## config.mk

```make
export PLATFORM = ihp-sg13g2
export DESIGN_NAME = mem_arbiter
export DESIGN_NICKNAME = d
export VERILOG_FILES = /design/src/rtl/mem_arb_pkg.sv /design/src/rtl/mem_arb_starve.sv /design/src/rtl/mem_arbiter.sv
export SDC_FILE = /design/constraint.sdc
export NUM_CORES = 1
export LEC_CHECK = 0
export BUFFER_PORTS_ARGS = -buffer_cell sg13g2_buf_2
export CAP_MARGIN = 15
export CORE_UTILIZATION = 29
export CTS_BUF_LIST = sg13g2_buf_8 sg13g2_buf_16
export DETAILED_ROUTE_END_ITERATION = 10
export PLACE_DENSITY = 0.89
export SLEW_MARGIN = 20
export SYNTH_ARGS = -nofsm -noshare
export SYNTH_HDL_FRONTEND = slang
export SYNTH_SLANG_ARGS = --single-unit
```

## constraint.sdc

```tcl
create_clock -name clk -period 1 [get_ports clk]
set_input_delay 0.15 -clock clk [delete_from_list [all_inputs] [get_ports clk]]
set_output_delay 0.15 -clock clk [all_outputs]
set_load 0.01 [all_outputs]
```

## src/rtl/mem_arb_pkg.sv

```systemverilog
// Shared definitions for the memory arbiter slice.
// Holds the response-owner encoding and the default bus widths used by
// mem_arbiter and its starvation-guard sub-module.
package mem_arb_pkg;

  // Default memory word-address and data widths.
  localparam int unsigned ADDR_W_DEF     = 16;
  localparam int unsigned DATA_W_DEF     = 32;
  // Default number of back-to-back contested data grants before fetch is forced.
  localparam int unsigned STARVE_MAX_DEF = 4;

  // Which requester owns the read data returning from memory next cycle.
  typedef enum logic [1:0] {
    OWN_NONE   = 2'd0,
    OWN_IFETCH = 2'd1,
    OWN_DATA   = 2'd2
  } owner_e;

endpackage : mem_arb_pkg

```

## src/rtl/mem_arb_starve.sv

```systemverilog
// Starvation guard for the fetch port of mem_arbiter.
// Counts consecutive cycles in which data was granted while fetch was also
// requesting, saturating at STARVE_MAX. When the count is at STARVE_MAX the
// force-fetch output tells the arbiter to let fetch through on contention.
//
// Ports:
//   clk            system clock
//   rst            synchronous active-high reset
//   i_req          fetch request
//   i_gnt          fetch granted this cycle
//   d_gnt          data granted this cycle
//   force_fetch_c  combinational: fetch must win any contention this cycle
module mem_arb_starve
  import mem_arb_pkg::*;
#(
  parameter int unsigned STARVE_MAX = STARVE_MAX_DEF
) (
  input  logic clk,
  input  logic rst,
  input  logic i_req,
  input  logic i_gnt,
  input  logic d_gnt,
  output logic force_fetch_c
);

  localparam int unsigned CNT_W = $clog2(STARVE_MAX + 1);

  logic [CNT_W-1:0] starve_q;
  logic [CNT_W-1:0] starve_d;

  // Next count: clear when fetch is idle or served, else bump on a contested data grant.
  always_comb begin
    starve_d = starve_q;
    if (!i_req || i_gnt) begin
      starve_d = '0;
    end else if (d_gnt && (starve_q != CNT_W'(STARVE_MAX))) begin
      starve_d = starve_q + CNT_W'(1);
    end
  end

  // Counter register.
  always_ff @(posedge clk) begin
    if (rst) begin
      starve_q <= '0;
    end else begin
      starve_q <= starve_d;
    end
  end

  // Fetch wins once the data port has had its full run of contested grants.
  assign force_fetch_c = (starve_q == CNT_W'(STARVE_MAX));

endmodule : mem_arb_starve

```

## src/rtl/mem_arbiter.sv

```systemverilog
// Two-port to one-port arbiter for the unified instruction/data memory.
// Each cycle at most one of the fetch and load/store ports is granted and its
// command is forwarded to memory in the same cycle. A one-entry owner register
// remembers whose read is in flight so the 1-cycle-latency read data can be
// flagged valid on the right port. Data normally has priority over fetch.
//
// Build option:
//   MEM_ARB_STARVE_GUARD_EN  when defined, a saturating counter forces a fetch
//                            grant after STARVE_MAX consecutive contested data
//                            grants; when undefined, data strictly wins.
//
// Ports:
//   clk, rst                  clock, synchronous active-high reset
//   i_req/i_addr              fetch request and word address
//   i_gnt                     fetch granted (combinational)
//   i_rvalid/i_rdata          fetch read response
//   d_req/d_we/d_addr/
//   d_wdata/d_wstrb           load/store request and command
//   d_gnt                     data granted (combinational)
//   d_rvalid/d_rdata          load read response
//   m_en/m_we/m_addr/
//   m_wdata/m_wstrb           memory command (combinational)
//   m_rdata                   memory read data, valid the cycle after a read
module mem_arbiter
  import mem_arb_pkg::*;
#(
  parameter int unsigned ADDR_W     = ADDR_W_DEF,
  parameter int unsigned DATA_W     = DATA_W_DEF,
  parameter int unsigned STARVE_MAX = STARVE_MAX_DEF
) (
  input  logic                clk,
  input  logic                rst,
  // fetch port
  input  logic                i_req,
  input  logic [ADDR_W-1:0]   i_addr,
  output logic                i_gnt,
  output logic                i_rvalid,
  output logic [DATA_W-1:0]   i_rdata,
  // load/store port
  input  logic                d_req,
  input  logic                d_we,
  input  logic [ADDR_W-1:0]   d_addr,
  input  logic [DATA_W-1:0]   d_wdata,
  input  logic [DATA_W/8-1:0] d_wstrb,
  output logic                d_gnt,
  output logic                d_rvalid,
  output logic [DATA_W-1:0]   d_rdata,
  // memory port
  output logic                m_en,
  output logic                m_we,
  output logic [ADDR_W-1:0]   m_addr,
  output logic [DATA_W-1:0]   m_wdata,
  output logic [DATA_W/8-1:0] m_wstrb,
  input  logic [DATA_W-1:0]   m_rdata
);

  owner_e owner_q;
  owner_e owner_d;
  logic   force_fetch_c;

`ifdef MEM_ARB_STARVE_GUARD_EN
  // Fetch starvation guard.
  mem_arb_starve #(
    .STARVE_MAX (STARVE_MAX)
  ) u_starve (
    .clk           (clk),
    .rst           (rst),
    .i_req         (i_req),
    .i_gnt         (i_gnt),
    .d_gnt         (d_gnt),
    .force_fetch_c (force_fetch_c)
  );
`else
  // Strict data-over-fetch priority; the threshold has no effect here.
  logic [31:0] unused_starve_max;
  assign unused_starve_max = 32'(STARVE_MAX);
  assign force_fetch_c     = 1'b0;
`endif

  // Grant selection, memory command mux and next response owner.
  // Everything is held at zero while rst is high.
  always_comb begin
    i_gnt   = 1'b0;
    d_gnt   = 1'b0;
    m_en    = 1'b0;
    m_we    = 1'b0;
    m_addr  = '0;
    m_wdata = '0;
    m_wstrb = '0;
    owner_d = OWN_NONE;
    if (!rst) begin
      if (i_req && (!d_req || force_fetch_c)) begin
        i_gnt = 1'b1;
      end else if (d_req) begin
        d_gnt = 1'b1;
      end

      if (i_gnt) begin
        m_en    = 1'b1;
        m_addr  = i_addr;
        owner_d = OWN_IFETCH;
      end else if (d_gnt) begin
        m_en    = 1'b1;
        m_we    = d_we;
        m_addr  = d_addr;
        m_wdata = d_wdata;
        m_wstrb = d_wstrb;
        // Stores finish at grant; only loads expect returning data.
        owner_d = d_we ? OWN_NONE : OWN_DATA;
      end
    end
  end

  // Response owner register.
  always_ff @(posedge clk) begin
    if (rst) begin
      owner_q <= OWN_NONE;
    end else begin
      owner_q <= owner_d;
    end
  end

  // Gating with rst drops a response that was in flight when reset arrived.
  assign i_rvalid = !rst && (owner_q == OWN_IFETCH);
  assign d_rvalid = !rst && (owner_q == OWN_DATA);
  assign i_rdata  = m_rdata;
  assign d_rdata  = m_rdata;

endmodule : mem_arbiter

```

==> reports/qor.yml, run 1 <==
ctsHoldBuffers: 0
crit_chain: "buf_2, buf_8, or2_2, buf_8, o21ai_1, buf_2"
grt_usage_pct: 6.696
nets: 359
vias: 1191
dr.pass1.iters: 4
synth_common_cells: "66 x buf_1, 37 x and2_1, 16 x nand2_1, 16 x nand3b_1, 16 x o21ai_1"
p_sw_uw: 185.6
ir_drop_mv: 2.055
switching_share_pct: 25.76
maxSlewHeadroom_pct: 95.03
ctsHtreeMaxLevel: 1
via_per_inst: 4.726
clkPwrFrac_pct: 36.8
clk_pin_slew_ps: 20
rows: 19
portBuffers: 130
clock-sinks: 2
wl_per_cell_um: 25.10
ys_types: 17
grt_pass1_vias: 1234
path_max_fanout: 8
cts-root-buf: "buf_8"
avgSynthCellArea_um2: 9.175
ys_warn_count: 1
maxCapViolations: 0
synth_area_um2: 1615
cp_top_family: "buffers and inverters"
final_area_um2: 2546
crit_path_max_incr_delay_ps: 160
antenna_left: 0
p_total_uw: 720.7
clock_path_buffers: 2
routed_wl_um: 6326
hold_end: "owner_q[1]"
grt_overflow: 0
dpl.hpwl_um: 5579
setup_violations: 0
cts_buffers: 3
top_register: "owner_q"
worstPathRequired_ps: 850
power_density_nw_per_um2: 283.1
tns_ps: 0
post-route-util_pct: 47.95
critPathLaunchType: "input pin"
tightest_slew_ps: 124.6
largestRegisters: "owner_q x2"
drive_above_1_share_pct: 57.94
synth_top_area_share_pct: 29.66
grt_start_max_net_pins: 9
run_status: "finished clean"
path_class: "in -> out"
slew_viol_final: 0
hold_start: "d_we"
die_h_um: 109.6
cp_slowest_cell: "or2_2"
seqPwrFrac_pct: 15.7
drv_fanout: 0
min_delay_path_depth: 2
max_freq_mhz: 1039
path_buf_inv: 4
core_area_um2: 5309
leakagePower_nw: 192.3
drc: 0
arrival_ps: 810
synth_ff_type: "dfrbpq_1"
p_comb_share_pct: 47.6
holdWs_ps: 160.2
yosysMostFrequentCell: "buf_1"
cp-end-kind: "output pin"
drt-initial-drc-count: 43
worstHoldPathType: "in -> reg"
grt_pass1_wl_um: 8935
antenna_cells: 0
largest_reg_flops: 2
dpl_cell_area_um2: 2417
ys_ff_latch: 2
rsz0062_at_grt: "true"
p_int_uw: 534.9
die-area_um2: 12020
dieWidth_um: 109.6
finalCritPeriodShare_pct: 96.22
fillers: 353
post-synth-top-area-cell: "buf_1"
gp_congestion: 0.5897
finalHoldViolCount: 0
antenna_found_initial: 0
yosys-top-cells-area: "buf_1 30%, and2_1 21%, nand3b_1 13%"
min_period_ps: 962.2
syn2layout_area_growth_pct: 57.64
nWellTaps: 0
start_util_pct: 30.42
cts_tree: "built"
syn_inst: 176
io-pin-count: 227
synth-seq-area-share_pct: 6.067
## cells by family (layout without fill, tap and decap cells)
kind of cell | Yosys count | after routing | share of synthesized area (%)
buffers and inverters | 80 | 155 | 39.44
AND/OR/NAND/NOR | 76 | 76 | 44.49
AO/OA/AOI/OAI | 17 | 17 | 9.551
flip-flops | 2 | 2 | 6.067
other | 1 | 2 | 0.4494
## how the worst max path moves through the flow
stage / from / to / cells past startpoint
final: d_req / m_addr[9] / 6
after global placement: d_req / m_wdata[12] / 6
after CTS: d_req / m_addr[9] / 6
after detailed placement: d_req / m_addr[11] / 6
after global routing: d_req / m_wdata[25] / 6
after floorplan: d_req / m_addr[10] / 5
## cell usage in the layout (no fill, tap or decap), types with 2 or more instances in the layout
master,n
inv_1,4
dfrbpq_1,2
tiehi,2
nand3b_1,16
nor2_1,2
nand2_1,16
buf_8,12
buf_2,131
o21ai_1,16
and2_1,37
buf_1,7
nor3_1,2
## what timing repair did
item | CTS | global route
gates resized for setup | 0 | 5
endpoints found under the setup margin | 0 | 32
setup buffers | 0 | 3
## power groups by stage
stage                     Clock [mW]  Sequential (mW)  Combinational (mW)
final                          0.265            0.113               0.343
after global routing           0.278            0.113               0.372
after CTS                      0.269            0.113               0.333
after detailed placement           0            0.113               0.332
after global placement             0            0.113               0.325
after floorplan                    0            0.113               0.219
## through the flow
stage,cells,setup WS (ps)
after floorplan,177,215.4
after global placement,246,35.18
after detailed placement,246,30.90
after CTS,249,19.02
after global routing,252,-14.71
final,252,37.83
## layer usage
| layer | up-vias | wire, um | part of all wire, % | global-route usage (%) |
|---|---|---|---|---|
| Metal5 | - | 0 | 0 | 0 |
| Metal4 | 0 | 75 | 1.2 | 0.3210 |
| Metal3 | 18 | 2913 | 46 | 11.29 |
| Metal2 | 537 | 3337 | 53 | 15.77 |
| Metal1 | 636 | - | - | - |
## final cells by class
cell class / count / area (um2) / area share [%]
inverter: 4 / 21.77 / 0.8553
timing repair buffer: 148 / 1466 / 57.59
tie: 2 / 14.52 / 0.5702
clock buffer: 3 / 70.76 / 2.780
multi-input combinational: 93 / 874.5 / 34.35
sequential: 2 / 97.98 / 3.849
Note: power is estimated with default switching activity, not from simulation.
==> run 2, diff against run 1 <==
--- a/config.mk
+++ b/config.mk
@@ -10,6 +10,7 @@
 export CORE_UTILIZATION = 29
 export CTS_BUF_LIST = sg13g2_buf_8 sg13g2_buf_16
 export DETAILED_ROUTE_END_ITERATION = 10
+export MAX_ROUTING_LAYER = Metal4
 export PLACE_DENSITY = 0.89
 export SLEW_MARGIN = 20
 export SYNTH_ARGS = -nofsm -noshare
==> run 2 against run 1 <==
Sequential share of layout area is the same. Fmax is 0.29% lower. Clock-buffer cell count unchanged. Global-route usage increased by 2.7 points. Critical endpoint unchanged.
==> reports/qor.yml, run 2 (same netlist as run 1, synthesis figures left out) <==
run_status: "finished clean"
drv_fanout: 0  # unchanged
clk_pin_slew_ps: 20  # about the same
maxCapViolations: 0  # unchanged
largestRegisters: "owner_q x2"
slew_viol_final: 0  # unchanged
ctsHtreeMaxLevel: 1  # unchanged
antenna_found_initial: 0  # unchanged
finalCritPeriodShare_pct: 96.50  # +0.28 points
cp_top_family: "buffers and inverters"
leakagePower_nw: 192.3  # unchanged
dpl.hpwl_um: 5579  # unchanged
rsz0062_at_grt: "true"
p_total_uw: 721.1  # about the same
drt-initial-drc-count: 42  # -2.3%
timing.final.ws_setup_ps: 35.02  # -2.815 ps
grt_start_max_net_pins: 9  # unchanged
io-pin-count: 227  # unchanged
fillers: 353  # unchanged
cts_tree: "built"
routed_wl_um: 6332  # about the same
gp_congestion: 0.7422  # +26%
max_freq_mhz: 1036  # -0.29%
dp_cells: 246  # unchanged
maxSlewHeadroom_pct: 94.99  # about the same
antenna_cells: 0  # unchanged
start_util_pct: 30.42  # unchanged
critPathLaunchType: "input pin"
grt_pass1_wl_um: 8935  # unchanged
grt_pass1_vias: 1246  # +0.97%
path_buf_inv: 4  # unchanged
drive_above_1_share_pct: 57.94  # unchanged
clock-sinks: 2  # unchanged
rows: 19  # unchanged
dieWidth_um: 109.6  # unchanged
min_period_ps: 965.0  # +2.815 ps
tightest_slew_ps: 125.6  # +1.022 ps
via_per_inst: 4.778  # +1.1%
cp_slowest_cell: "or2_2"
core_area_um2: 5309  # unchanged
final_common_cell: "buf_2"
nets: 359  # unchanged
path_class: "in -> out"
grt_overflow: 0  # unchanged
final-seq-area_um2: 97.98  # unchanged
ctsHoldBuffers: 0  # unchanged
crit_chain: "buf_2, buf_8, or2_2, buf_8, o21ai_1, buf_2"
top_register: "owner_q"
post-place-ws_ps: 30.90  # unchanged
drc: 0  # unchanged
grt_usage_pct: 9.353  # +2.7 points
clock_path_buffers: 2  # unchanged
cp-end-kind: "output pin"
cts_buffers: 3  # unchanged
arrival_ps: 810  # about the same
setup_violations: 0  # unchanged
vias: 1204  # +1.1%
dr.pass1.iters: 4  # unchanged
wl_per_cell_um: 25.13  # about the same
portBuffers: 130  # unchanged
worstHoldPathType: "in -> reg"
crit_path_max_incr_delay_ps: 160  # about the same
worstPathRequired_ps: 850  # about the same
cts-root-buf: "buf_8"
antenna_left: 0  # unchanged
stdcell_count: 252  # unchanged
finalHoldViolCount: 0  # unchanged
die-area_um2: 12020  # unchanged
largest_reg_flops: 2  # unchanged
mostFrequentLayoutCells: "131 x buf_2, 37 x and2_1, 16 x nand2_1, 16 x nand3b_1, 16 x o21ai_1"
power_density_nw_per_um2: 283.3  # about the same
path_max_fanout: 8  # unchanged
ir_drop_mv: 2.059  # +0.17%
multi_input_area_um2: 874.5  # unchanged
nWellTaps: 0  # unchanged
die_h_um: 109.6  # unchanged
syn2layout_area_growth_pct: 57.64  # unchanged
run 2: cell counts in the layout (fill, tap and decap cells not counted):
Identical to the previous run, type by type.
run 2: what timing repair did:
action / in CTS / in global routing
setup endpoints to repair: 0 / 32
gates resized for setup: 0 / 5
setup buffers: 0 / 3
run 2: path summary, 6_finish.rpt:
check,startpoint,to,slack [ps],cells past startpoint
hold / removal,d_we,owner_q[1],160,2
setup / recovery,d_req,m_addr[9],40,6
run 2: final cells by class:
class | instances | area share (%)
Inverter | 4 | 0.8553
Sequential cell | 2 | 3.849
Tie cell | 2 | 0.5702
Clock buffer | 3 | 2.780
Multi-Input combinational cell | 93 | 34.35
Timing Repair Buffer | 148 | 57.59
run 2: per-stage QoR:
| step | TNS [ps] | instance area [um2] | utilization, % | hold slack [ps] |
|---|---|---|---|---|
| global route | -136.2 | 2546 | 47.95 | 166.5 |
| floorplan | 0 | 1622 | - | 202.8 |
| finish | 0 | 2546 | 47.95 | 160.0 |
| global placement | 0 | 2417 | 45.52 | 281.0 |
| detailed placement | 0 | 2417 | 45.52 | 282.1 |
| CTS | 0 | 2488 | 46.86 | 160.9 |
run 2: metal layers:
layer	track usage, %	wire (um)
Metal3	11.29	2921
Metal2	15.77	3332
Metal5	-	0
Metal4	0.3210	79
run 2: power breakdown:
| group | internal, mW | total [mW] | switching [mW] |
|---|---|---|---|
| combinational | 0.204 | 0.343 | 0.139 |
| clock | 0.219 | 0.266 | 0.0465 |
| sequential | 0.112 | 0.113 | 0.000797 |
| total | 0.535 | 0.721 | 0.186 |
==> run 3, diff against run 2 <==
--- a/config.mk
+++ b/config.mk
@@ -5,13 +5,14 @@
 export SDC_FILE = /design/constraint.sdc
 export NUM_CORES = 1
 export LEC_CHECK = 0
+export ABC_AREA = 1
 export BUFFER_PORTS_ARGS = -buffer_cell sg13g2_buf_2
 export CAP_MARGIN = 15
-export CORE_UTILIZATION = 29
+export CORE_UTILIZATION = 27
 export CTS_BUF_LIST = sg13g2_buf_8 sg13g2_buf_16
 export DETAILED_ROUTE_END_ITERATION = 10
 export MAX_ROUTING_LAYER = Metal4
-export PLACE_DENSITY = 0.89
+export PLACE_DENSITY = 0.87
 export SLEW_MARGIN = 20
 export SYNTH_ARGS = -nofsm -noshare
 export SYNTH_HDL_FRONTEND = slang
==> run 3 against run 2 <==
Final cell count decreased by 1.2%. Critical path depth did not move. Via count fell by 5.2%. Setup slack improved by 35 ps. Clock power is 3% lower. Area after synthesis decreased by 6.6%. Largest power group unchanged.
==> reports/qor.yml, run 3 <==
rsz0062_at_grt: "false"
clock-sinks: 2  # unchanged
wl_per_cell_um: 23.90  # -4.9%
critPathLaunchType: "input pin"
clock_path_buffers: 2  # unchanged
finalHoldViolCount: 0  # unchanged
crit_path_max_incr_delay_ps: 160  # about the same
clk_pin_slew_ps: 20  # about the same
slew_viol_final: 0  # unchanged
cts-root-buf: "buf_8"
multi_input_area_um2: 811.0  # -7.3%
drt-initial-drc-count: 49  # +17%
tightest_slew_ps: 166.9  # +41.30 ps
grt_pass1_wl_um: 8748  # -2.1%
maxCapViolations: 0  # unchanged
min_period_ps: 929.9  # -35.05 ps
holdWs_ps: 160.5  # +0.5000 ps
run_status: "finished clean"
ys_ff_latch: 2  # unchanged
post-synth-top-area-cell: "buf_1"
antenna_left: 0  # unchanged
largestRegisters: "owner_q x2"
synth_area_um2: 1508  # -6.6%
postCtsSetupRepairBufs: 0  # unchanged
stdcell_count: 249  # -1.2%
power_density_nw_per_um2: 291.8  # +3.0%
cp_top_family: "buffers and inverters"
start_util_pct: 28.22  # -2.2 points
cp_slowest_cell: "nor2_2"
grt_pass1_vias: 1288  # +3.4%
routed_wl_um: 5952  # -6.0%
final-seq-area_um2: 97.98  # unchanged
leakagePower_nw: 201.9  # +5.0%
dp_cells: 246  # unchanged
dieWidth_um: 109.7  # +0.10%
synth-seq-area-share_pct: 6.498  # +0.43 points
io-pin-count: 227  # unchanged
syn_inst: 173  # -1.7%
critical_path.endpoint: "m_addr[5]"
finalCritPeriodShare_pct: 92.99  # -3.5 points
grt_start_max_net_pins: 9  # unchanged
antenna_found_initial: 0  # unchanged
drc: 0  # unchanged
mostFrequentLayoutCells: "132 x buf_2, 34 x nand2_1, 28 x nor2b_1"
synth_top_area_share_pct: 31.29  # +1.6 points
path_class: "in -> out"
maxSlewHeadroom_pct: 93.34  # -1.6 points
die-area_um2: 12040  # +0.20%
gp_congestion: 0.7710  # +3.9%
ys_warn_count: 1  # unchanged
cp.depth: 6  # unchanged
rows: 19  # unchanged
nWellTaps: 0  # unchanged
cts_buffers: 3  # unchanged
syn2layout_area_growth_pct: 55.48
drv_fanout: 0  # unchanged
setup_violations: 0  # unchanged
grt_overflow: 0  # unchanged
postCtsResizedCells: 0  # unchanged
worstPathRequired_ps: 850  # about the same
cp-end-kind: "output pin"
ctsHoldBuffers: 0  # unchanged
fillers: 375  # +6.2%
grt_usage_pct: 9.017  # -0.34 points
top_register: "owner_q"
antenna_cells: 0  # unchanged
core_area_um2: 5343  # +0.65%
cts_tree: "built"
die_h_um: 109.7  # +0.10%
worstHoldPathType: "in -> reg"
final_common_cell: "buf_2"
tns_ps: 0  # unchanged
synth_common_cells: "65 x buf_1, 34 x nand2_1, 28 x nor2b_1"
yosys-top-cells-area: "buf_1 31%, nor2b_1 17%, nand2_1 16%"
crit_start: "rst"
arrival_ps: 780  # -30 ps
via_per_inst: 4.582  # -4.1%
crit_chain: "buf_2, nor2_2, buf_1, nand3_1, nand2_1, buf_2"
max_freq_mhz: 1075  # +3.8%
nets: 356  # -0.84%
synth_ff_type: "dfrbpq_1"
dr.pass1.iters: 4  # unchanged
ys_types: 15  # -2
dpl.hpwl_um: 5363  # -3.9%
ctsHtreeMaxLevel: 1  # unchanged
path_max_fanout: 7  # -1
portBuffers: 130  # unchanged
largest_reg_flops: 2  # unchanged
drive_above_1_share_pct: 60.64  # +2.7 points
ir_drop_mv: 5.430  # +160%
avgSynthCellArea_um2: 8.715  # -5.0%
vias: 1141  # -5.2%
path_buf_inv: 3  # -1
cp_common_cell: "buf_2"
yosysMostFrequentCell: "buf_1"
-- run 3: how the worst min path moves through the flow --
stage,startpoint,endpoint,slack (ps),depth (start not counted)
finish,d_we,owner_q[1],160,2
global route,d_we,owner_q[1],160,2
CTS,d_we,owner_q[1],160,2
detailed placement,d_we,owner_q[1],280,2
global placement,d_we,owner_q[1],280,2
floorplan,d_we,owner_q[1],200,1
-- run 3: cells by family after synthesis --
group / share of synthesized area, %
buffers and inverters: 39.23
other: 0.4813
and+or+nand+nor: 53.79
DFF: 6.498
-- run 3: power by group --
part | internal, mW | total [mW] | switching, mW
combinational | 0.184 | 0.313 | 0.129
sequential | 0.112 | 0.113 | 0.000805
clock | 0.219 | 0.259 | 0.0397
-- run 3: stage by stage --
stage               power [mW]  area, um2  worst slack [ps]  utilization (%)
floorplan               0.3267       1515             249.9                -
global placement        0.4189       2253             89.68            42.17
detailed placement      0.4248       2261             35.81            42.31
CTS                     0.6877       2332             31.43            43.63
global route            0.7255       2344             13.75            43.87
finish                  0.6840       2344             70.06            43.87
-- run 3: metal layers --
layer / track usage (%) / wire length (um) / vias to the layer above
Metal5: - / 0 / -
Metal1: - / - / 612
Metal2: 13.63 / 2859 / 521
Metal4: 0.1998 / 30 / 0
Metal3: 12.13 / 3062 / 8
-- run 3: final cells by class --
class | count | share of cell area [%]
multi-input combinational | 92 | 34.60
clock buffer | 3 | 3.019
sequential | 2 | 4.180
tie | 2 | 0.6192
timing repair buffer | 143 | 55.50
inverter | 7 | 2.090
